The PDK used here is IHP SG13G2 with a modified .lib file: the timing, capacitance and power values were changed, while the .lef, .gds and wire RC files are unchanged. All results below are for the modified .lib, and differ from what the original PDK gives.

--- src/rtl/axi_stream_slave_capture_if.sv ---
// AXI4-Stream beat bundle between an upstream source and the capture block.
interface axi_stream_slave_capture_if #(
  parameter int C_S_AXIS_TDATA_WIDTH = 32
);
  logic                              s00_axis_tvalid;
  logic [C_S_AXIS_TDATA_WIDTH-1:0]   s00_axis_tdata;
  logic [C_S_AXIS_TDATA_WIDTH/8-1:0] s00_axis_tstrb;
  logic                              s00_axis_tlast;
  logic                              s00_axis_tready;

  modport master (
    output s00_axis_tvalid, s00_axis_tdata, s00_axis_tstrb, s00_axis_tlast,
    input  s00_axis_tready
  );

  modport slave (
    input  s00_axis_tvalid, s00_axis_tdata, s00_axis_tstrb, s00_axis_tlast,
    output s00_axis_tready
  );
endinterface

--- src/rtl/axi_stream_slave_capture.sv ---
// AXI4-Stream sink: buffers {tlast, tdata} in a FIFO and tracks packet statistics.
module axi_stream_slave_capture #(
  parameter int C_S_AXIS_TDATA_WIDTH = 32,
  parameter int FIFO_DEPTH           = 16
) (
  input  logic                               s00_axis_aclk,
  input  logic                               s00_axis_areset,
  axi_stream_slave_capture_if.slave          s00_axis,
  input  logic                               hold,
  input  logic                               rd_en,
  output logic                               rd_valid,
  output logic [C_S_AXIS_TDATA_WIDTH-1:0]    rd_data,
  output logic                               rd_last,
  output logic [$clog2(FIFO_DEPTH):0]        fifo_level,
  output logic                               pkt_done,
  output logic [15:0]                        pkt_len,
  output logic [15:0]                        pkt_count,
  output logic                               strb_err
);
  localparam int DW = C_S_AXIS_TDATA_WIDTH;
  localparam int AW = $clog2(FIFO_DEPTH);
  localparam int LW = AW + 1;

  typedef enum logic {S_IDLE, S_RECV} state_t;

  state_t        r_state, w_state_nxt;
  logic [DW:0]   r_mem [FIFO_DEPTH];
  logic [AW-1:0] r_wr_ptr, r_rd_ptr;
  logic [LW-1:0] r_level;
  logic [15:0]   r_wcnt, r_pkt_len, r_pkt_count;
  logic          r_pkt_done, r_strb_err;

  logic          w_full, w_ready, w_accept, w_pop, w_last_accept;
  logic [15:0]   w_wcnt_inc;

  // Full blocks acceptance even when a pop lands on the same edge.
  assign w_full        = (r_level == LW'(FIFO_DEPTH));
  assign w_ready       = !s00_axis_areset && !hold && !w_full;
  assign w_accept      = s00_axis.s00_axis_tvalid && w_ready;
  assign w_pop         = rd_en && (r_level != '0);
  assign w_last_accept = w_accept && s00_axis.s00_axis_tlast;
  assign w_wcnt_inc    = (r_wcnt == '1) ? r_wcnt : r_wcnt + 16'd1;

  assign s00_axis.s00_axis_tready = w_ready;

  assign rd_valid   = (r_level != '0);
  assign rd_data    = r_mem[r_rd_ptr][DW-1:0];
  assign rd_last    = r_mem[r_rd_ptr][DW];
  assign fifo_level = r_level;
  assign pkt_done   = r_pkt_done;
  assign pkt_len    = r_pkt_len;
  assign pkt_count  = r_pkt_count;
  assign strb_err   = r_strb_err;

  always_ff @(posedge s00_axis_aclk) begin
    if (w_accept) begin
      r_mem[r_wr_ptr] <= {s00_axis.s00_axis_tlast, s00_axis.s00_axis_tdata};
    end
  end

  always_ff @(posedge s00_axis_aclk or posedge s00_axis_areset) begin
    if (s00_axis_areset) begin
      r_wr_ptr <= '0;
      r_rd_ptr <= '0;
      r_level  <= '0;
    end else begin
      if (w_accept) r_wr_ptr <= r_wr_ptr + 1'b1;
      if (w_pop)    r_rd_ptr <= r_rd_ptr + 1'b1;
      case ({w_accept, w_pop})
        2'b10:   r_level <= r_level + 1'b1;
        2'b01:   r_level <= r_level - 1'b1;
        default: r_level <= r_level;
      endcase
    end
  end

  always_ff @(posedge s00_axis_aclk or posedge s00_axis_areset) begin
    if (s00_axis_areset) begin
      r_state <= S_IDLE;
    end else begin
      r_state <= w_state_nxt;
    end
  end

  always_comb begin
    w_state_nxt = r_state;
    case (r_state)
      S_IDLE: if (w_accept && !s00_axis.s00_axis_tlast) w_state_nxt = S_RECV;
      S_RECV: if (w_last_accept)                        w_state_nxt = S_IDLE;
      default:                                          w_state_nxt = S_IDLE;
    endcase
  end

  // Statistics land one edge after the closing beat, together with the pulse.
  always_ff @(posedge s00_axis_aclk or posedge s00_axis_areset) begin
    if (s00_axis_areset) begin
      r_wcnt      <= '0;
      r_pkt_len   <= '0;
      r_pkt_count <= '0;
      r_pkt_done  <= 1'b0;
      r_strb_err  <= 1'b0;
    end else begin
      r_pkt_done <= w_last_accept;
      if (w_last_accept) begin
        r_wcnt      <= '0;
        r_pkt_len   <= w_wcnt_inc;
        r_pkt_count <= r_pkt_count + 16'd1;
      end else if (w_accept) begin
        r_wcnt <= w_wcnt_inc;
      end
      if (w_accept && (s00_axis.s00_axis_tstrb != '1)) begin
        r_strb_err <= 1'b1;
      end
    end
  end
endmodule

--- src/flat_wrapper.sv ---
// flat-port wrapper written by rule: the top's interface ports become plain ports
module axi_stream_slave_capture_flat 
#(
  parameter int C_S_AXIS_TDATA_WIDTH = 32,
  parameter int FIFO_DEPTH           = 16
)
  (s00_axis_aclk, s00_axis_areset, hold, rd_en, rd_valid, rd_data, rd_last, fifo_level, pkt_done, pkt_len, pkt_count, strb_err, s00_axis_s00_axis_tvalid, s00_axis_s00_axis_tdata, s00_axis_s00_axis_tstrb, s00_axis_s00_axis_tlast, s00_axis_s00_axis_tready);
  axi_stream_slave_capture_if #(.C_S_AXIS_TDATA_WIDTH(C_S_AXIS_TDATA_WIDTH)) s00_axis_i ();
  input  logic s00_axis_aclk;
  input  logic s00_axis_areset;
  input  logic hold;
  input  logic rd_en;
  output logic rd_valid;
  output logic [C_S_AXIS_TDATA_WIDTH-1:0] rd_data;
  output logic rd_last;
  output logic [$clog2(FIFO_DEPTH):0] fifo_level;
  output logic pkt_done;
  output logic [15:0] pkt_len;
  output logic [15:0] pkt_count;
  output logic strb_err;
  input wire logic [$bits(s00_axis_i.s00_axis_tvalid)-1:0] s00_axis_s00_axis_tvalid;
  input wire logic [$bits(s00_axis_i.s00_axis_tdata)-1:0] s00_axis_s00_axis_tdata;
  input wire logic [$bits(s00_axis_i.s00_axis_tstrb)-1:0] s00_axis_s00_axis_tstrb;
  input wire logic [$bits(s00_axis_i.s00_axis_tlast)-1:0] s00_axis_s00_axis_tlast;
  output wire logic [$bits(s00_axis_i.s00_axis_tready)-1:0] s00_axis_s00_axis_tready;
  assign s00_axis_i.s00_axis_tvalid = s00_axis_s00_axis_tvalid;
  assign s00_axis_i.s00_axis_tdata = s00_axis_s00_axis_tdata;
  assign s00_axis_i.s00_axis_tstrb = s00_axis_s00_axis_tstrb;
  assign s00_axis_i.s00_axis_tlast = s00_axis_s00_axis_tlast;
  assign s00_axis_s00_axis_tready = s00_axis_i.s00_axis_tready;
  axi_stream_slave_capture #(.C_S_AXIS_TDATA_WIDTH(C_S_AXIS_TDATA_WIDTH), .FIFO_DEPTH(FIFO_DEPTH)) u_core (.s00_axis_aclk(s00_axis_aclk), .s00_axis_areset(s00_axis_areset), .s00_axis(s00_axis_i), .hold(hold), .rd_en(rd_en), .rd_valid(rd_valid), .rd_data(rd_data), .rd_last(rd_last), .fifo_level(fifo_level), .pkt_done(pkt_done), .pkt_len(pkt_len), .pkt_count(pkt_count), .strb_err(strb_err));
endmodule
--- config.mk ---
export PLATFORM = ihp-sg13g2
export DESIGN_NAME = axi_stream_slave_capture_flat
export DESIGN_NICKNAME = d
export VERILOG_FILES = /design/src/rtl/axi_stream_slave_capture_if.sv /design/src/rtl/axi_stream_slave_capture.sv /design/src/flat_wrapper.sv
export SDC_FILE = /design/constraint.sdc
export NUM_CORES = 1
export LEC_CHECK = 0
export BUFFER_PORTS_ARGS = -buffer_cell sg13g2_buf_4
export CAP_MARGIN = 20
export CORE_MARGIN = 20
export CORE_UTILIZATION = 41
export DETAILED_ROUTE_END_ITERATION = 10
export LIB_FILES = /design/modified/sg13g2_stdcell_typ_1p20V_25C.lib
export SETUP_SLACK_MARGIN = 0.02
export SLEW_MARGIN = 20
export SYNTH_ARGS = -nofsm -noshare
export SYNTH_HDL_FRONTEND = slang
export SYNTH_SLANG_ARGS = --single-unit
--- constraint.sdc ---
create_clock -name s00_axis_aclk -period 2.9 [get_ports s00_axis_aclk]
set_input_delay 0.87 -clock s00_axis_aclk [delete_from_list [all_inputs] [get_ports s00_axis_aclk]]
set_output_delay 0.87 -clock s00_axis_aclk [all_outputs]
set_load 0.01 [all_outputs]
--- ihp-sg13g2_excerpts/config.mk ---
# From ihp-sg13g2/config.mk (excerpt)
# A value set with ?= is a default, which the design's own settings replace.
export DONT_USE_CELLS += \
sg13g2_lgcp_1 \
sg13g2_sighold \
sg13g2_slgcp_1 \
sg13g2_dfrbp_2
export IO_PLACER_V ?= Metal2
export IO_PLACER_H ?= Metal3
export MIN_ROUTING_LAYER    ?= Metal2
export MAX_ROUTING_LAYER    ?= Metal5
--- ihp-sg13g2_excerpts/tech.lef ---
# From ihp-sg13g2/lef/sg13g2_tech.lef (excerpt)
LAYER Metal1
  TYPE ROUTING ;
  DIRECTION HORIZONTAL ;
  PITCH 0.42 ;
  WIDTH 0.16 ;
END Metal1
LAYER Metal2
  TYPE ROUTING ;
  DIRECTION VERTICAL ;
  PITCH 0.48 ;
  WIDTH 0.20 ;
END Metal2
LAYER Metal3
  TYPE ROUTING ;
  DIRECTION HORIZONTAL ;
  PITCH 0.42 ;
  WIDTH 0.20 ;
END Metal3
LAYER Metal4
  TYPE ROUTING ;
  DIRECTION VERTICAL ;
  PITCH 0.48 ;
  WIDTH 0.20 ;
END Metal4
LAYER Metal5
  TYPE ROUTING ;
  DIRECTION HORIZONTAL ;
  PITCH 0.42 ;
  WIDTH 0.20 ;
END Metal5
# From ihp-sg13g2/lef/sg13g2_stdcell.lef (excerpt)
SITE CoreSite
  CLASS CORE ;
  SIZE 0.48 BY 3.78 ;
END CoreSite
--- ihp-sg13g2_excerpts/setRC.tcl ---
# From ihp-sg13g2/setRC.tcl (excerpt)
# Resistance in kohm and capacitance in pF, per um of wire. Final timing uses extracted values instead.
set_layer_rc -layer Metal2 -resistance 2.53519E-03 -capacitance 1.69121E-04
set_layer_rc -layer Metal3 -resistance 1.54329E-03 -capacitance 1.82832E-04
set_layer_rc -layer Metal4 -resistance 6.31424E-04 -capacitance 1.66454E-04
set_layer_rc -layer Metal5 -resistance 6.84051E-04 -capacitance 8.57431E-05
set_wire_rc -signal -resistance 2.07259E-03 -capacitance 1.73072E-04
set_wire_rc -clock -resistance 2.48603E-03 -capacitance 1.44812E-04
--- ihp-sg13g2_excerpts/modified/cells.lib ---
/* modified .lib (not the original values) */
/* Excerpt of the modified library that the flow read. Cells: for some kinds of gate, the type with
   the most total area after synthesis (run 1). Some cells of the worst setup path after layout (run
   1) are included. Delay tables are given for some arcs of that path, cut to the rows and columns
   near its slews and loads. Where several tables fit an arc's edges, the slowest sets its delay;
   tables that set no delay on this path are left out. Further tables are examples, with their first
   few index points only. Everything else is left out. */
/* /design/modified/sg13g2_stdcell_typ_1p20V_25C.lib (modified) */
library (sg13g2_stdcell_typ_1p20V_25C) {
  delay_model : table_lookup;
  capacitive_load_unit (1,pf);
  leakage_power_unit : "1pW";
  time_unit : "1ns";
  voltage_unit : "1V";
  input_threshold_pct_fall : 50;
  input_threshold_pct_rise : 50;
  nom_voltage : 1.2;
  output_threshold_pct_fall : 50;
  output_threshold_pct_rise : 50;
  slew_lower_threshold_pct_fall : 20;
  slew_lower_threshold_pct_rise : 20;
  slew_upper_threshold_pct_fall : 80;
  slew_upper_threshold_pct_rise : 80;
  power_lut_template (POWER_7x7ds1) {
    variable_1 : input_transition_time;
    variable_2 : total_output_net_capacitance;
  }
  lu_table_template (TIMING_DELAY_7x7ds1) {
    variable_1 : input_net_transition;
    variable_2 : total_output_net_capacitance;
  }
  power_lut_template (passive_POWER_7x1ds1) {
    variable_1 : input_transition_time;
  }
  cell (sg13g2_a21oi_1) {
    area : 9.072;
    cell_leakage_power : 144.241;
    pin (Y) {
      direction : "output";
      function : "!((A1*A2)+B1)";
      timing () {
        related_pin : "A1";
        timing_sense : negative_unate;
        timing_type : combinational;
        cell_rise (TIMING_DELAY_7x7ds1) {
          index_1 ("0.0186, 0.0966, 0.174");
          index_2 ("0.001, 0.0234");
          values ( \
            "0.0436265, 0.166194", \
            "0.0675625, 0.196381", \
            "0.080665, 0.22176" \
          );
        }
      }
    }
    pin (A1) {
      direction : "input";
      capacitance : 0.00358656;
    }
    pin (A2) {
      direction : "input";
      capacitance : 0.00362889;
    }
    pin (B1) {
      direction : "input";
      capacitance : 0.00342517;
    }
  }
  cell (sg13g2_and4_1) {
    area : 14.5152;
    cell_leakage_power : 130.642;
    pin (X) {
      direction : "output";
      function : "(A*B*C*D)";
      timing () {
        related_pin : "A";
        timing_sense : positive_unate;
        timing_type : combinational;
        cell_rise (TIMING_DELAY_7x7ds1) {
          index_1 ("0.0186, 0.0966, 0.174");
          index_2 ("0.001, 0.0234, 0.039");
          values ( \
            "0.105818, 0.182885, 0.225263", \
            "0.13379, 0.211494, 0.253797", \
            "0.156635, 0.235192, 0.277777" \
          );
        }
      }
    }
    pin (A) {
      direction : "input";
      capacitance : 0.00244086;
    }
    pin (B) {
      direction : "input";
      capacitance : 0.00257066;
    }
    pin (C) {
      direction : "input";
      capacitance : 0.00256593;
    }
    pin (D) {
      direction : "input";
      capacitance : 0.00257412;
    }
  }
  cell (sg13g2_buf_2) {
    area : 9.072;
    pin (X) {
      direction : "output";
      function : "A";
      timing () {
        related_pin : "A";
        timing_sense : positive_unate;
        timing_type : combinational;
        cell_rise (TIMING_DELAY_7x7ds1) {
          index_1 ("0.174, 0.3294");
          index_2 ("0.0468, 0.078, 0.1296");
          values ( \
            "0.158056, 0.194397, 0.254148", \
            "0.190665, 0.226414, 0.285818" \
          );
        }
      }
    }
    pin (A) {
      direction : "input";
      capacitance : 0.0031693;
    }
  }
  cell (sg13g2_buf_8) {
    area : 23.5872;
    cell_leakage_power : 789.667;
    pin (X) {
      direction : "output";
      function : "A";
      internal_power () {
        related_pin : "A";
        rise_power (POWER_7x7ds1) {
          index_1 ("0.0186, 0.0966");
          index_2 ("0.001, 0.1872");
          values ( \
            "0.0339535, 0.0378367", \
            "0.0332847, 0.0359717" \
          );
        }
      }
    }
    pin (A) {
      direction : "input";
      capacitance : 0.0103646;
    }
  }
  cell (sg13g2_dfrbpq_1) {
    area : 48.9888;
    cell_leakage_power : 668.776;
    pin (Q) {
      direction : "output";
      function : "IQ";
      timing () {
        related_pin : "CLK";
        timing_sense : non_unate;
        timing_type : rising_edge;
        cell_rise (TIMING_DELAY_7x7ds1) {
          index_1 ("0.0186, 0.0966, 0.174");
          index_2 ("0.039, 0.0648, 0.108");
          values ( \
            "0.190708, 0.242454, 0.328524", \
            "0.218256, 0.269745, 0.355872", \
            "0.236643, 0.288124, 0.374224" \
          );
        }
      }
    }
    pin (CLK) {
      direction : "input";
      capacitance : 0.00299125;
      internal_power () {
        rise_power (passive_POWER_7x1ds1) {
          index_1 ("0.0186, 0.0966");
          values ( \
            "0.00983165, 0.00948784" \
          );
        }
      }
    }
    pin (D) {
      direction : "input";
      capacitance : 0.00153319;
    }
    pin (RESET_B) {
      direction : "input";
      capacitance : 0.00549359;
    }
    ff (IQ,IQN) {
      clear : "RESET_B'";
      clocked_on : "CLK";
      next_state : "D";
    }
  }
  cell (sg13g2_inv_1) {
    area : 5.4432;
    cell_leakage_power : 64.8933;
    pin (Y) {
      direction : "output";
      function : "!(A)";
      timing () {
        related_pin : "A";
        timing_sense : negative_unate;
        timing_type : combinational;
        cell_rise (TIMING_DELAY_7x7ds1) {
          index_1 ("0.0186, 0.0966, 0.174");
          index_2 ("0.001, 0.0234, 0.039");
          values ( \
            "0.0232381, 0.0959335, 0.144795", \
            "0.0450117, 0.143938, 0.194746", \
            "0.055889, 0.181964, 0.238698" \
          );
        }
      }
    }
    pin (A) {
      direction : "input";
      capacitance : 0.00349829;
    }
  }
  cell (sg13g2_mux2_1) {
    area : 18.144;
    cell_leakage_power : 226.632;
    pin (X) {
      direction : "output";
      function : "(!S*A0)+(S*A1)";
      internal_power () {
        related_pin : "S";
        rise_power (POWER_7x7ds1) {
          index_1 ("0.0186, 0.0966, 0.174");
          index_2 ("0.001, 0.0234, 0.039");
          values ( \
            "0.0126167, 0.0131457, 0.013184", \
            "0.0124897, 0.012992, 0.0130731", \
            "0.0124464, 0.0128502, 0.0129358" \
          );
        }
      }
    }
    pin (A0) {
      direction : "input";
      capacitance : 0.00300299;
    }
    pin (A1) {
      direction : "input";
      capacitance : 0.00311538;
    }
    pin (S) {
      direction : "input";
      capacitance : 0.00545433;
    }
  }
  cell (sg13g2_mux4_1) {
    area : 38.1024;
    pin (X) {
      direction : "output";
      function : "(A0*(!S0*!S1))+(A1*(S0*!S1))+(A2*(!S0*S1))+(A3*(S0*S1))";
      timing () {
        related_pin : "A2";
        timing_sense : positive_unate;
        timing_type : combinational;
        cell_fall (TIMING_DELAY_7x7ds1) {
          index_1 ("0.0186, 0.0966");
          index_2 ("0.001, 0.0234");
          values ( \
            "0.125714, 0.18569", \
            "0.149353, 0.209338" \
          );
        }
      }
      timing () {
        related_pin : "S0";
        timing_sense : negative_unate;
        timing_type : combinational;
        when : "(A2 * !A3 * S1)";
        cell_fall (TIMING_DELAY_7x7ds1) {
          index_1 ("0.3294, 0.6408");
          index_2 ("0.001, 0.0234");
          values ( \
            "0.219668, 0.279255", \
            "0.260753, 0.320539" \
          );
        }
      }
    }
    pin (A0) {
      direction : "input";
      capacitance : 0.00300499;
    }
    pin (A1) {
      direction : "input";
      capacitance : 0.00298052;
    }
    pin (A2) {
      direction : "input";
      capacitance : 0.00300353;
    }
    pin (A3) {
      direction : "input";
      capacitance : 0.00307023;
    }
    pin (S0) {
      direction : "input";
      capacitance : 0.00890868;
    }
    pin (S1) {
      direction : "input";
      capacitance : 0.00541949;
    }
  }
  cell (sg13g2_nand2_1) {
    area : 7.2576;
    cell_leakage_power : 113.744;
    pin (Y) {
      direction : "output";
      function : "!(A*B)";
      timing () {
        related_pin : "A";
        timing_sense : negative_unate;
        timing_type : combinational;
        cell_rise (TIMING_DELAY_7x7ds1) {
          index_1 ("0.0186, 0.0966");
          index_2 ("0.001, 0.0234, 0.039");
          values ( \
            "0.0238539, 0.0912033, 0.136601", \
            "0.0458909, 0.135989, 0.183006" \
          );
        }
      }
    }
    pin (A) {
      direction : "input";
      capacitance : 0.00288593;
    }
    pin (B) {
      direction : "input";
      capacitance : 0.00297812;
    }
  }
  cell (sg13g2_nor2b_1) {
    area : 9.072;
    cell_leakage_power : 196.69;
    pin (Y) {
      direction : "output";
      function : "!(A+!B_N)";
      timing () {
        related_pin : "A";
        timing_sense : negative_unate;
        timing_type : combinational;
        cell_rise (TIMING_DELAY_7x7ds1) {
          index_1 ("0.0186, 0.0966, 0.174");
          index_2 ("0.001, 0.0234");
          values ( \
            "0.0286108, 0.136151", \
            "0.0471858, 0.164722", \
            "0.0571992, 0.19181" \
          );
        }
      }
    }
    pin (A) {
      direction : "input";
      capacitance : 0.0032743;
    }
    pin (B_N) {
      direction : "input";
      capacitance : 0.00253784;
    }
  }
  cell (sg13g2_o21ai_1) {
    area : 9.072;
    cell_leakage_power : 172.23;
    pin (Y) {
      direction : "output";
      function : "!((A1+A2)*B1)";
      timing () {
        related_pin : "A1";
        timing_sense : negative_unate;
        timing_type : combinational;
        cell_rise (TIMING_DELAY_7x7ds1) {
          index_1 ("0.0186, 0.0966, 0.174");
          index_2 ("0.001, 0.0234");
          values ( \
            "0.0728572, 0.243753", \
            "0.10393, 0.279075", \
            "0.124134, 0.309304" \
          );
        }
      }
    }
    pin (A1) {
      direction : "input";
      capacitance : 0.00333783;
    }
    pin (A2) {
      direction : "input";
      capacitance : 0.00330719;
    }
    pin (B1) {
      direction : "input";
      capacitance : 0.00317753;
    }
  }
  cell (sg13g2_or2_1) {
    area : 9.072;
    cell_leakage_power : 199.917;
    pin (X) {
      direction : "output";
      function : "(A+B)";
      timing () {
        related_pin : "A";
        timing_sense : positive_unate;
        timing_type : combinational;
        cell_rise (TIMING_DELAY_7x7ds1) {
          index_1 ("0.0186, 0.0966, 0.174");
          index_2 ("0.001, 0.0234");
          values ( \
            "0.055803, 0.121118", \
            "0.0925951, 0.158428", \
            "0.116322, 0.183015" \
          );
        }
      }
    }
    pin (A) {
      direction : "input";
      capacitance : 0.00357969;
    }
    pin (B) {
      direction : "input";
      capacitance : 0.00333082;
    }
  }
  cell (sg13g2_tiehi) {
    area : 7.2576;
    cell_leakage_power : 59.2274;
    pin (L_HI) {
      direction : "output";
      function : "1";
    }
  }
  cell (sg13g2_xnor2_1) {
    area : 14.5152;
    cell_leakage_power : 294.098;
    pin (Y) {
      direction : "output";
      function : "!(A^B)";
      timing () {
        related_pin : "A";
        timing_sense : non_unate;
        timing_type : combinational;
        cell_rise (TIMING_DELAY_7x7ds1) {
          index_1 ("0.0186, 0.0966");
          index_2 ("0.001, 0.0234");
          values ( \
            "0.0669072, 0.22929", \
            "0.100783, 0.268857" \
          );
        }
      }
    }
    pin (A) {
      direction : "input";
      capacitance : 0.00708346;
    }
    pin (B) {
      direction : "input";
      capacitance : 0.00641127;
    }
  }
}
The following results are with the modified .lib, not the original.
Cells and area after synthesis (run 1), for the excerpt's cell types
Cells by type: dfrbpq_1 (number 591, area 28952.4 µm²); mux2_1 (number 550, area 9979.2 µm²); mux4_1 (number 144, area 5486.7 µm²); buf_8 (number 38, area 896.3 µm²); a21oi_1 (number 51, area 462.7 µm²); xnor2_1 (number 29, area 420.9 µm²); buf_2 (number 44, area 399.2 µm²); nand2_1 (number 44, area 319.3 µm²); o21ai_1 (number 28, area 254.0 µm²); nor2b_1 (number 26, area 235.9 µm²); inv_1 (number 23, area 125.2 µm²); or2_1 (number 11, area 99.8 µm²); and4_1 (number 4, area 58.1 µm²); tiehi (number 1, area 7.3 µm²); types not in the excerpt (22) (number 258, area 3114.8 µm²); all cells (number 1842, area 50811.7 µm²).

Cell delays on the worst setup path of the routed design (run 1)
With extracted wires. A load is pins plus wire; the timer also models wire resistance, so a delay can differ from the table's value at that load.

Path type: flip-flop to output port. Clock arrival at the launching flip-flop: 0.2844 ns.

Arc by arc: dfrbpq_1 (pins CLK -> Q, transitions rise -> rise, input wire delay 0.0000 ns, input slew 0.0208 ns, fanout 8, output load 0.0826 pF, arc delay 0.2781 ns, arrival at the output 0.5625 ns); buf_2 (pins A -> X, transitions rise -> rise, input wire delay 0.0010 ns, input slew 0.2425 ns, fanout 7, output load 0.0814 pF, arc delay 0.2116 ns, arrival at the output 0.7751 ns); buf_1 (pins A -> X, transitions rise -> rise, input wire delay 0.0018 ns, input slew 0.1430 ns, fanout 8, output load 0.1118 pF, arc delay 0.3381 ns, arrival at the output 1.1150 ns); mux4_1 (pins S0 -> X, transitions rise -> fall, input wire delay 0.0016 ns, input slew 0.3787 ns, fanout 1, output load 0.0141 pF, arc delay 0.2610 ns, arrival at the output 1.3775 ns); mux4_1 (pins A2 -> X, transitions fall -> fall, input wire delay 0.0003 ns, input slew 0.0582 ns, fanout 1, output load 0.0193 pF, arc delay 0.1863 ns, arrival at the output 1.5642 ns); buf_4 (pins A -> X, transitions fall -> fall, input wire delay 0.0005 ns, input slew 0.0685 ns, fanout 1, output load 0.0134 pF, arc delay 0.0789 ns, arrival at the output 1.6435 ns).

Data arrival time: 1.6437 ns. Data required time: 2.0300 ns. Slack: 0.3863 ns.

The following results are with the modified .lib, not the original.
==> key figures, run 1 <==
Outcome
  • Status: finished, violations left
  • Failing checks: fanout limit

Drt
  • DRT iter0 DRCs: around 580
  • DR vias/cell: between 6 and 7
  • Number of routed nets with antenna violations: 0
  • Routed len/inst: about 34 um
  • Drc violations: 0
  • Total wire length: approximately 90,000 um
  • Drt pass-1 iters: 5
  • DR vias: 15,860

Clock tree
  • Hold_buf cts: 0
  • CTS max path bufs: 3
  • Clk sink count: roughly 600
  • TritonCTS buffer count: between 90 and 100
  • CTS-repair resized insts: 0
  • CTS H-tree depth: 4
  • Setup Fix Bufs, Post-CTS: 0
  • Worst-path clk slew: about 0.020 ns
  • Clk Latency, worst-skew pair: approximately 0.3 ns
  • CTS tree: built
  • CTS Root Cell: buf_16

Min path
  • HP Start: u_core.strb_err
  • Hold/Removal Path Class: reg -> reg

Logic synthesis
  • Synth top area share: 56.98%
  • Most common flop cell mapped by yosys: dfrbpq_1
  • Post-synthesis instance total: 1,842
  • Synthesized area: 50,810 um2
  • Synth top area cells: dfrbpq_1 (57%), mux2_1 (20%), mux4_1 (11%)
  • Post-synth top cells: dfrbpq_1 (591), mux2_1 (550), mux4_1 (144), buf_1 (98), a21oi_1 (51)
  • Cell with the most instances after synthesis: dfrbpq_1
  • Sequential area share after synthesis: about 57%
  • Register bit count reported by yosys: a little under 600
  • Synth unique cells: 36
  • Area leader, netlist: dfrbpq_1
  • Avg Synthesized Cell Area: ~28 um2
  • Yosys warning count: 1

Layout
  • # diodes: 0
  • Final Net Count: between 2,000 and 3,000
  • Area Overhead vs Synth: 17.13%
  • Fin area: about 60,000 um2
  • Fraction of layout cells with a size suffix above 1: ~10%
  • FILL cells: about 6,500

Power
  • Lkg Pwr: approximately 4.6 uW
  • Total power: ~29,000 uW
  • P per Cell Area: ~480 nW/um2
  • Clk network pwr share: between 20% and 30%
  • Switching share of power: 21.08%
  • Worst VDD drop: 10.45 mV
  • NetSw: roughly 6000 uW
  • Sequential power share: a little under half
  • Comb pwr share: a little over a quarter
  • Internal: between 20,000 and 25,000 uW

Floorplan
  • Initial Utilization: 41.53%
  • Die Area: between 150,000 and 200,000 um2
  • Die Span X: 392.0 um
  • # IOs: 116
  • Core area: 122,400 um2
  • FP Rows: 92
  • Chip height: approximately 390 um
  • Tapcells: 0

GRT
  • Initial antenna violation count: 0
  • Pin count of the biggest net entering global routing: 17
  • First-pass GRT wire length: approximately 140,000 um
  • Vias in the first global route: approximately 18,000
  • Grt ovf: 0
  • Gr usage total: roughly 7.6%

Placement
  • Placed Area: roughly 55,000 um2
  • Post-DP HPWL: ~66,000 um
  • Placer Congestion: around 0.51
  • PortBufs: ~120

Critical path
  • Critical Path Max Stage Delay: 0.34 ns
  • Worst Path Max Fanout: 8
  • Delay-heaviest family, CP: buffers and inverters
  • Worst Path Arrival: around 1.6 ns
  • Crit Path Category: reg -> out
  • Crit path cell chain: buf_2 -> buf_1 -> mux4_1 -> mux4_1 -> buf_4
  • Reg2reg start: u_core.fifo_level[1]
  • Critical path startpoint category: flip-flop
  • WP data required: approximately 2.0 ns
  • Slowest CP cell: buf_1
  • Worst Setup SP: u_core.r_rd_ptr[0]
  • Crit end category: output port
  • Crit path buffers/inverters: 3
  • Most numerous cell on the critical path: mux4_1

Timing
  • RSZ-0062 raised after global routing: no
  • Max-fanout violation count: 1
  • Final slew viol count: 0
  • Clock period minus worst slack: between 2 and 3 ns
  • Final Hold Viols: 0
  • Worst slew pin tran: 0.5966 ns
  • Final TNS setup: 0 ns
  • Clk_skew: 0.01028 ns
  • F_max: 397.8 MHz
  • Fin crit share: 86.68%
  • Slew margin rel.: 76.21%
  • Final setup viols: 0

Flow run
  • Max Cap Viol: 0
flip-flops by register name (all words and copies together) (netlist names):
register / count
u_core.fifo_level: 5
u_core.pkt_count: 16
u_core.pkt_done: 1
u_core.pkt_len: 16
u_core.r_mem: 528
u_core.r_rd_ptr: 4
u_core.r_wcnt: 16
u_core.r_wr_ptr: 4
u_core.strb_err: 1
stage by stage:
step           util (%)  hold WS, ns  worst slack [ns]  instances
2_1_floorplan         -       0.2147            0.6111       2369
3_3_place_gp      45.04       0.2148            0.4472       2511
3_5_place_dp      45.04       0.2220            0.4129       2511
4_1_cts           48.64       0.2265            0.3113       2609
5_1_grt           48.64       0.2304            0.1991       2609
6_report          48.64       0.2217            0.3863       2609
cell families after synthesis:
group	after synthesis	share of synthesized area (%)
buffers and inverters	244	6.445
other	1	0.01428
multiplexers	694	30.44
flip-flops	591	56.98
AND/OR/NAND/NOR	168	3.010
XOR/XNOR	36	1.028
AO/OA/AOI/OAI	108	2.084
per-layer routing:
layer	wire length (um)	part of all wire, %	global-route usage, %	vias to the layer above
Metal1	-	-	-	8304
Metal2	47540	53	17.94	7435
Metal4	720	0.80	0	0
Metal5	0	0	0	-
Metal3	41370	46	12.91	122
power by group through the flow:
| stage | Combinational [uW] | Clock, uW | Sequential [uW] |
|---|---|---|---|
| 5_1_grt | 8280 | 7540 | 13700 |
| 3_3_place_gp | 7810 | 0 | 13600 |
| 2_1_floorplan | 6530 | 0 | 13200 |
| 6_report | 7830 | 7190 | 13600 |
| 3_5_place_dp | 7860 | 0 | 13600 |
| 4_1_cts | 7900 | 7240 | 13600 |
placed cells by master, fill, tap and decap left out, drive strengths merged, types with 11 or more instances in the layout:
master  Yosys  final
nand2      46     46
or2        11     11
mux4      144    144
a21o       13     13
xnor2      29     29
buf       220    460
dfrbpq    591    591
tiehi       1    528
o21ai      28     28
mux2      550    550
nand3      25     25
nor2       15     15
nor2b      26     26
inv        24     24
a22oi      15     15
nand4      16     16
a21oi      51     51
path summary, 6_finish.rpt:
| kind | end | slack, ns | depth (start not counted) |
|---|---|---|---|
| max reg2reg | u_core.r_mem[5][20] | 1.26 | 7 |
| min | u_core.strb_err | 0.22 | 1 |
| max | rd_data[12] | 0.39 | 5 |
| min reg2reg | u_core.strb_err | 0.22 | 1 |
| max in group asynchronous | u_core.r_rd_ptr[0] | 1.50 | 4 |
| min in group asynchronous | u_core.pkt_len[14] | 0.93 | 2 |
layout make-up:
cell class	count	area, um2	share of cell area (%)
sequential	591	28950	48.65
timing repair buffer	362	3611	6.067
multi-input combinational	1006	18580	31.22
clock buffer	98	4409	7.408
tie	528	3832	6.439
inverter	24	132.5	0.2226
worst register-to-register path, delay by kind of cell, from the launching register on:
family	cells	stage delay (ns)
buffers and inverters	2	0.36
DFF	1	0.20
muxes	1	0.11
and+or+nand+nor	4	0.86
(Power assumes the default switching activity.)
==> run 2, diff against run 1 <==
--- a/config.mk
+++ b/config.mk
@@ -7,7 +7,7 @@
 export LEC_CHECK = 0
 export BUFFER_PORTS_ARGS = -buffer_cell sg13g2_buf_4
 export CAP_MARGIN = 20
-export CORE_MARGIN = 20
+export CORE_MARGIN = 22
 export CORE_UTILIZATION = 41
 export DETAILED_ROUTE_END_ITERATION = 10
 export LIB_FILES = /design/modified/sg13g2_stdcell_typ_1p20V_25C.lib
==> constraint.sdc (replaced) <==
create_clock -name s00_axis_aclk -period 2 [get_ports s00_axis_aclk]
set_input_delay 0.6 -clock s00_axis_aclk [delete_from_list [all_inputs] [get_ports s00_axis_aclk]]
set_output_delay 0.6 -clock s00_axis_aclk [all_outputs]
set_load 0.01 [all_outputs]
The following results are with the modified .lib, not the original.
==> run 2 against run 1 <==
The run still ends with fanout limit unresolved. Clock skew grew 0.0030 ns. Global-route usage barely moved. Clock power grew 45%. Critical endpoint is now rd_data[16].
==> key figures, run 2 (synthesis gave the netlist of run 1 again) <==
Flow run
  • Max Cap Viol: 0 (unchanged)

Timing
  • Slew margin rel.: 83.81% (+7.6 points)
  • Worst slew pin tran: 0.4059 ns (-0.1907 ns)
  • Final Hold Viols: 0 (unchanged)
  • Fin crit share: a little over nine tenths
  • RSZ-0062 raised after global routing: yes
  • Final setup viols: 0 (unchanged)
  • Final slew viol count: 0 (unchanged)
  • Max-fanout violation count: 1 (unchanged)
  • Final WS setup: 0.1026 ns (-0.2837 ns)
  • F_max: 527.0 MHz
  • Clock period minus worst slack: 1.897 ns
  • Clk_skew: 0.01331 ns (+0.003032 ns)
  • Final TNS setup: 0 ns (unchanged)
  • Smallest hold slack: 0.2246 ns (+0.002927 ns)

Floorplan
  • # IOs: 116 (unchanged)
  • Initial Utilization: 41.53% (unchanged)
  • Tapcells: 0 (unchanged)
  • Die Area: 156,800 um2 (+2.1%)
  • Core area: 122,400 um2 (unchanged)
  • FP Rows: 92 (unchanged)
  • Die Span X: 396.0 um (+1.0%)
  • Chip height: 396.0 um (+1.0%)

Critical path
  • WP data required: 1.40 ns (-0.63 ns)
  • Worst Path Max Fanout: 8 (unchanged)
  • R2R setup slack: 0.51 ns (-0.75 ns)
  • Critical path startpoint category: flip-flop
  • Crit end category: output port
  • Worst Path Arrival: 1.30 ns (-0.34 ns)
  • Crit Path Category: reg -> out

Power
  • Switching share of power: 21.32% (+0.24 points)
  • Worst VDD drop: 12.91 mV (+24%)
  • Comb pwr share: 28.2% (+0.8 points)
  • Internal: 33,000 uW (+46%)
  • P per Cell Area: 695.3 nW/um2 (+45%)
  • Sequential power share: 47.0% (-0.4 points)
  • Clk network pwr share: 24.9% (-0.3 points)
  • NetSw: 8944 uW (+49%)
  • Lkg Pwr: 4.526 uW (-0.57%)

Layout
  • Commonest non-fill, non-tap cell in the layout: dfrbpq_1
  • # diodes: 0 (unchanged)
  • Max reg flops: 528 (unchanged)
  • Area Overhead vs Synth: 18.75%
  • Most frequent cells in the layout: dfrbpq_1 (587), mux2_1 (550), tiehi (528), buf_1 (157), buf_4 (147)
  • Fraction of layout cells with a size suffix above 1: 13.19% (+3.0 points)
  • FILL cells: 6,426 (-1.1%)
  • Largest Register: u_core.r_mem
  • Final Net Count: 2,675 (+1.1%)

Drt
  • Metal4 wire len: 1160 um (+61%)
  • Routed len/inst: 34.97 um (+1.8%)
  • Length of routed wiring on Metal2: 48,000 um (+0.96%)
  • Wire length on Metal3: 43,080 um (+4.1%)
  • DR vias/cell: 6.064 (-0.26%)
  • Drc violations: 0 (unchanged)
  • Total wire length: 92,260 um (+2.9%)
  • Drt pass-1 iters: 4 (-1)
  • DR vias: 16,000 (+0.85%)
  • Number of routed nets with antenna violations: 0 (unchanged)
  • DRT iter0 DRCs: 577 (+0.17%)

Clock tree
  • CTS Root Cell: buf_16
  • CTS H-tree depth: 4 (unchanged)
  • Hold_buf cts: 0 (unchanged)
  • TritonCTS buffer count: 91 (unchanged)
  • Worst-path clk slew: 0.02 ns (about the same)
  • Clk Latency, worst-skew pair: 0.30 ns (about the same)
  • CTS tree: built
  • CTS max path bufs: 3 (unchanged)
  • Clk sink count: 591 (unchanged)

GRT
  • Initial antenna violation count: 0 (unchanged)
  • First-pass GRT wire length: 139,300 um (+2.4%)
  • Vias in the first global route: 18,050 (+1.6%)
  • Pin count of the biggest net entering global routing: 17 (unchanged)
  • Gr usage total: 7.623% (+0.024 points)
  • Grt ovf: 0 (unchanged)

Placement
  • Placer Congestion: 0.5148 (+0.61%)
  • PortBufs: 115 (unchanged)
  • Place WS: 0.06818 ns (-0.3448 ns)
  • Post-DP HPWL: 67,910 um (+3.3%)

Outcome
  • Failing checks: fanout limit
  • Status: finished, violations left

Min path
  • Hold/Removal Path Class: reg -> reg
-- run 2: cell types whose count changed in the layout (fill, tap and decap cells not counted), sizes merged --
cell | previous run | this run
buf | 460 | 489
-- run 2: final cells by class --
type,count,area (um2),area share [%]
tie,528,3832,6.351
timing repair buffer,391,4411,7.310
sequential,591,28960,47.99
inverter,24,134.3,0.2225
clock buffer,98,4409,7.307
multi-input combinational,1006,18590,30.82
-- run 2: stage by stage --
| step | cell area, um2 | util [%] | power, uW | std cells |
|---|---|---|---|---|
| floorplan | 54640 | - | 28610 | 2369 |
| global placement | 55860 | 45.66 | 31390 | 2539 |
| detailed placement | 55860 | 45.66 | 31610 | 2539 |
| CTS | 60290 | 49.27 | 42130 | 2638 |
| global route | 60340 | 49.31 | 43380 | 2638 |
| finish | 60340 | 49.31 | 41950 | 2638 |
-- run 2: final timing paths --
kind	cells past startpoint	end	start
worst max-delay path	7	rd_data[16]	u_core.r_rd_ptr[0]
worst min-delay path	1	u_core.r_mem[9][8]	u_core.r_mem[9][8]
worst max register to register	8	u_core.r_mem[6][31]	u_core.fifo_level[0]
worst min register to register	1	u_core.r_mem[9][8]	u_core.r_mem[9][8]
max in group asynchronous	4	u_core.r_wcnt[10]	s00_axis_areset
min in group asynchronous	2	u_core.fifo_level[4]	s00_axis_areset
-- run 2: metal layers --
metal	vias to the layer above	share of wire [%]	GRT usage, %
Metal1	8368	-	-
Metal2	7483	52	17.95
Metal3	141	47	12.94
Metal4	4	1.3	0.07434
Metal5	-	0.016	0
-- run 2: critical path: stages, from the launching register on --
cell,delay (ns)
dfrbpq_2,0.14
buf_8,0.08
buf_8,0.08
mux4_1,0.15
nor2b_2,0.09
a21oi_2,0.04
o21ai_1,0.26
buf_4,0.16
-- run 2: what timing repair did --
action,in CTS,in global routing
endpoints found under the hold margin,0,0
gates resized for setup,4,13
pin swaps,1,4
endpoints found under the setup margin,29,17
setup buffers,1,0
-- run 2: power groups by stage --
stage / Clock (uW) / Combinational [uW] / Sequential [uW]
2_1_floorplan: 0 / 9460 / 19100
3_3_place_gp: 0 / 11700 / 19700
3_5_place_dp: 0 / 11800 / 19800
4_1_cts: 10500 / 11900 / 19700
5_1_grt: 10900 / 12500 / 20000
6_report: 10400 / 11800 / 19700
==> run 3, diff against run 2 <==
--- a/config.mk
+++ b/config.mk
@@ -11,7 +11,7 @@
 export CORE_UTILIZATION = 41
 export DETAILED_ROUTE_END_ITERATION = 10
 export LIB_FILES = /design/modified/sg13g2_stdcell_typ_1p20V_25C.lib
-export SETUP_SLACK_MARGIN = 0.02
+export SETUP_SLACK_MARGIN = 0.15
 export SLEW_MARGIN = 20
 export SYNTH_ARGS = -nofsm -noshare
 export SYNTH_HDL_FRONTEND = slang
The following results are with the modified .lib, not the original.
==> run 3 against run 2 <==
The flow still finishes with violations (fanout limit). Clock power about the same. Fmax up 2.2%. Design area up 0.99%. Flip-flop and latch count unchanged. Critical endpoint is now rd_data[1].
==> key figures, run 3 (synthesis gave the netlist of run 1 again) <==
Timing
  • Final setup viols: 0 (unchanged)
  • F_max: 538.7 MHz (+2.2%)
  • Final Hold Viols: 0 (unchanged)
  • Final WS setup: 0.1437 ns (+0.04114 ns)
  • Max-fanout violation count: 1 (unchanged)
  • Fin crit share: 92.82% (-2.1 points)
  • Final slew viol count: 0 (unchanged)
  • RSZ-0062 raised after global routing: yes
  • Final TNS setup: 0 ns (unchanged)
  • Clock period minus worst slack: 1.856 ns (-0.04114 ns)
  • Clk_skew: 0.01645 ns (+0.003139 ns)
  • Slew margin rel.: 84.08% (+0.27 points)
  • Worst slew pin tran: 0.3992 ns (-0.006663 ns)

Critical path
  • Crit end category: output port
  • Worst Path Max Fanout: 8 (unchanged)
  • Critical Path Max Stage Delay: 0.15 ns (-0.11 ns)
  • Slowest CP cell: dfrbpq_2
  • Delay-heaviest family, CP: buffers and inverters
  • Reg2reg start: u_core.fifo_level[0]
  • Worst Setup SP: u_core.r_rd_ptr[0]
  • Worst Path Arrival: 1.26 ns (-0.04 ns)
  • Most numerous cell on the critical path: buf_8
  • Crit path buffers/inverters: 5 (+2)
  • Critical path startpoint category: flip-flop
  • Crit path cell chain: buf_8 -> buf_16 -> buf_8 -> buf_8 -> mux4_1 -> mux2_1 -> nand2_2 -> o21ai_1 -> buf_4
  • Crit Path Category: reg -> out
  • WP data required: 1.40 ns (about the same)

Drt
  • DRT iter0 DRCs: 663 (+15%)
  • Routed len/inst: 34.86 um (-0.33%)
  • DR vias: 16,090 (+0.61%)
  • Drt pass-1 iters: 4 (unchanged)
  • Number of routed nets with antenna violations: 0 (unchanged)
  • Drc violations: 0 (unchanged)
  • Total wire length: 92,680 um (+0.47%)
  • DR vias/cell: 6.053 (-0.18%)

Outcome
  • Failing checks: fanout limit
  • Status: finished, violations left

Power
  • Total power: 42,480 uW (+1.3%)
  • Worst VDD drop: 12.93 mV (+0.15%)
  • P per Cell Area: 697.0 nW/um2 (+0.26%)
  • Lkg Pwr: 4.506 uW (-0.45%)

GRT
  • Gr usage total: 7.633% (+0.0095 points)
  • Vias in the first global route: 18,070 (+0.089%)
  • Initial antenna violation count: 0 (unchanged)
  • First-pass GRT wire length: 139,600 um (+0.24%)
  • Pin count of the biggest net entering global routing: 17 (unchanged)
  • Grt ovf: 0 (unchanged)

Layout
  • FILL cells: 6,386 (-0.62%)
  • Area Overhead vs Synth: 19.93%
  • Commonest non-fill, non-tap cell in the layout: dfrbpq_1
  • Fraction of layout cells with a size suffix above 1: 14.18% (+0.99 points)
  • Largest Register: u_core.r_mem
  • # diodes: 0 (unchanged)
  • Max reg flops: 528 (unchanged)
  • Most frequent cells in the layout: dfrbpq_1 (587), mux2_1 (550), tiehi (528), buf_1 (164), buf_4 (150)
  • Post-layout util: 49.80% (+0.49 points)
  • Final Net Count: 2,696 (+0.79%)

Clock tree
  • CTS max path bufs: 3 (unchanged)
  • CTS tree: built
  • Worst-path clk slew: 0.02 ns (about the same)
  • CTS Root Cell: buf_16
  • Clk Latency, worst-skew pair: 0.30 ns (about the same)
  • Clk sink count: 591 (unchanged)
  • CTS H-tree depth: 4 (unchanged)
  • Hold_buf cts: 0 (unchanged)
  • TritonCTS buffer count: 91 (unchanged)

Min path
  • HP Start: u_core.r_mem[8][2]
  • Hold/Removal Path Class: reg -> reg

Placement
  • Placer Congestion: 0.5148 (unchanged)
  • Post-DP HPWL: 67,910 um (unchanged)
  • PortBufs: 115 (unchanged)
  • Place WS: 0.06818 ns (unchanged)

Flow run
  • Max Cap Viol: 0 (unchanged)

Floorplan
  • Die Span X: 396.0 um (unchanged)
  • Initial Utilization: 41.53% (unchanged)
  • Chip height: 396.0 um (unchanged)
  • Tapcells: 0 (unchanged)
  • FP Rows: 92 (unchanged)
  • Core area: 122,400 um2 (unchanged)
  • Die Area: 156,800 um2 (unchanged)
  • # IOs: 116 (unchanged)
==> run 3: cell types whose count changed in the layout (fill, tap and decap cells not counted), sizes merged <==
cell	change
buf	+21
==> run 3: worst reg2reg max path, delay by kind of cell, from the launching register on <==
family                 cells  stage delay (ns)
buffers and inverters      3             0.50
flip-flops                 1             0.19
multiplexers               1             0.16
AND/OR/NAND/NOR            4             0.57
==> run 3: routing by layer <==
layer / track usage [%] / up-vias / routed length, um
Metal1: - / 8408 / -
Metal2: 18.02 / 7544 / 48620
Metal3: 12.94 / 142 / 43280
Metal4: 0.03983 / 0 / 789
Metal5: 0 / - / 0
==> run 3: what timing repair did <==
| item | CTS | global route |
|---|---|---|
| setup buffers | 8 | 14 |
| pin swaps | 6 | 7 |
| endpoints found under the setup margin | 33 | 30 |
| resized for setup | 42 | 29 |
==> run 3: cell type report <==
class / instances / area, um2 / area share [%]
inverter: 24 / 134.3 / 0.2203
multi-input combinational: 1006 / 18660 / 30.62
sequential: 591 / 28960 / 47.52
clock buffer: 98 / 4409 / 7.235
tie: 528 / 3832 / 6.288
timing repair buffer: 412 / 4946 / 8.116
==> run 3: worst paths after layout <==
kind / endpoint / slack (ns) / depth (start not counted)
max in group asynchronous: u_core.r_wcnt[10] / 1.00 / 4
hold reg to reg: u_core.r_mem[8][2] / 0.22 / 1
setup / recovery: rd_data[1] / 0.14 / 9
hold / removal: u_core.r_mem[8][2] / 0.22 / 1
min in group asynchronous: u_core.fifo_level[4] / 0.56 / 2
setup reg to reg: u_core.r_mem[6][31] / 0.50 / 8
==> run 3: stage by stage <==
step	cell area (um2)	hold WS, ns	std cells
2_1_floorplan	54640	0.2147	2369
3_3_place_gp	55860	0.2210	2539
3_5_place_dp	55860	0.2220	2539
4_1_cts	60600	0.2267	2645
5_1_grt	60940	0.2297	2659
6_report	60940	0.2244	2659
==> run 3: where the power goes <==
group / internal [uW] / total, uW / switching, uW
clock: 6500 / 10400 / 3950
combinational: 8570 / 12300 / 3770
sequential: 18300 / 19700 / 1370
total: 33400 / 42500 / 9090
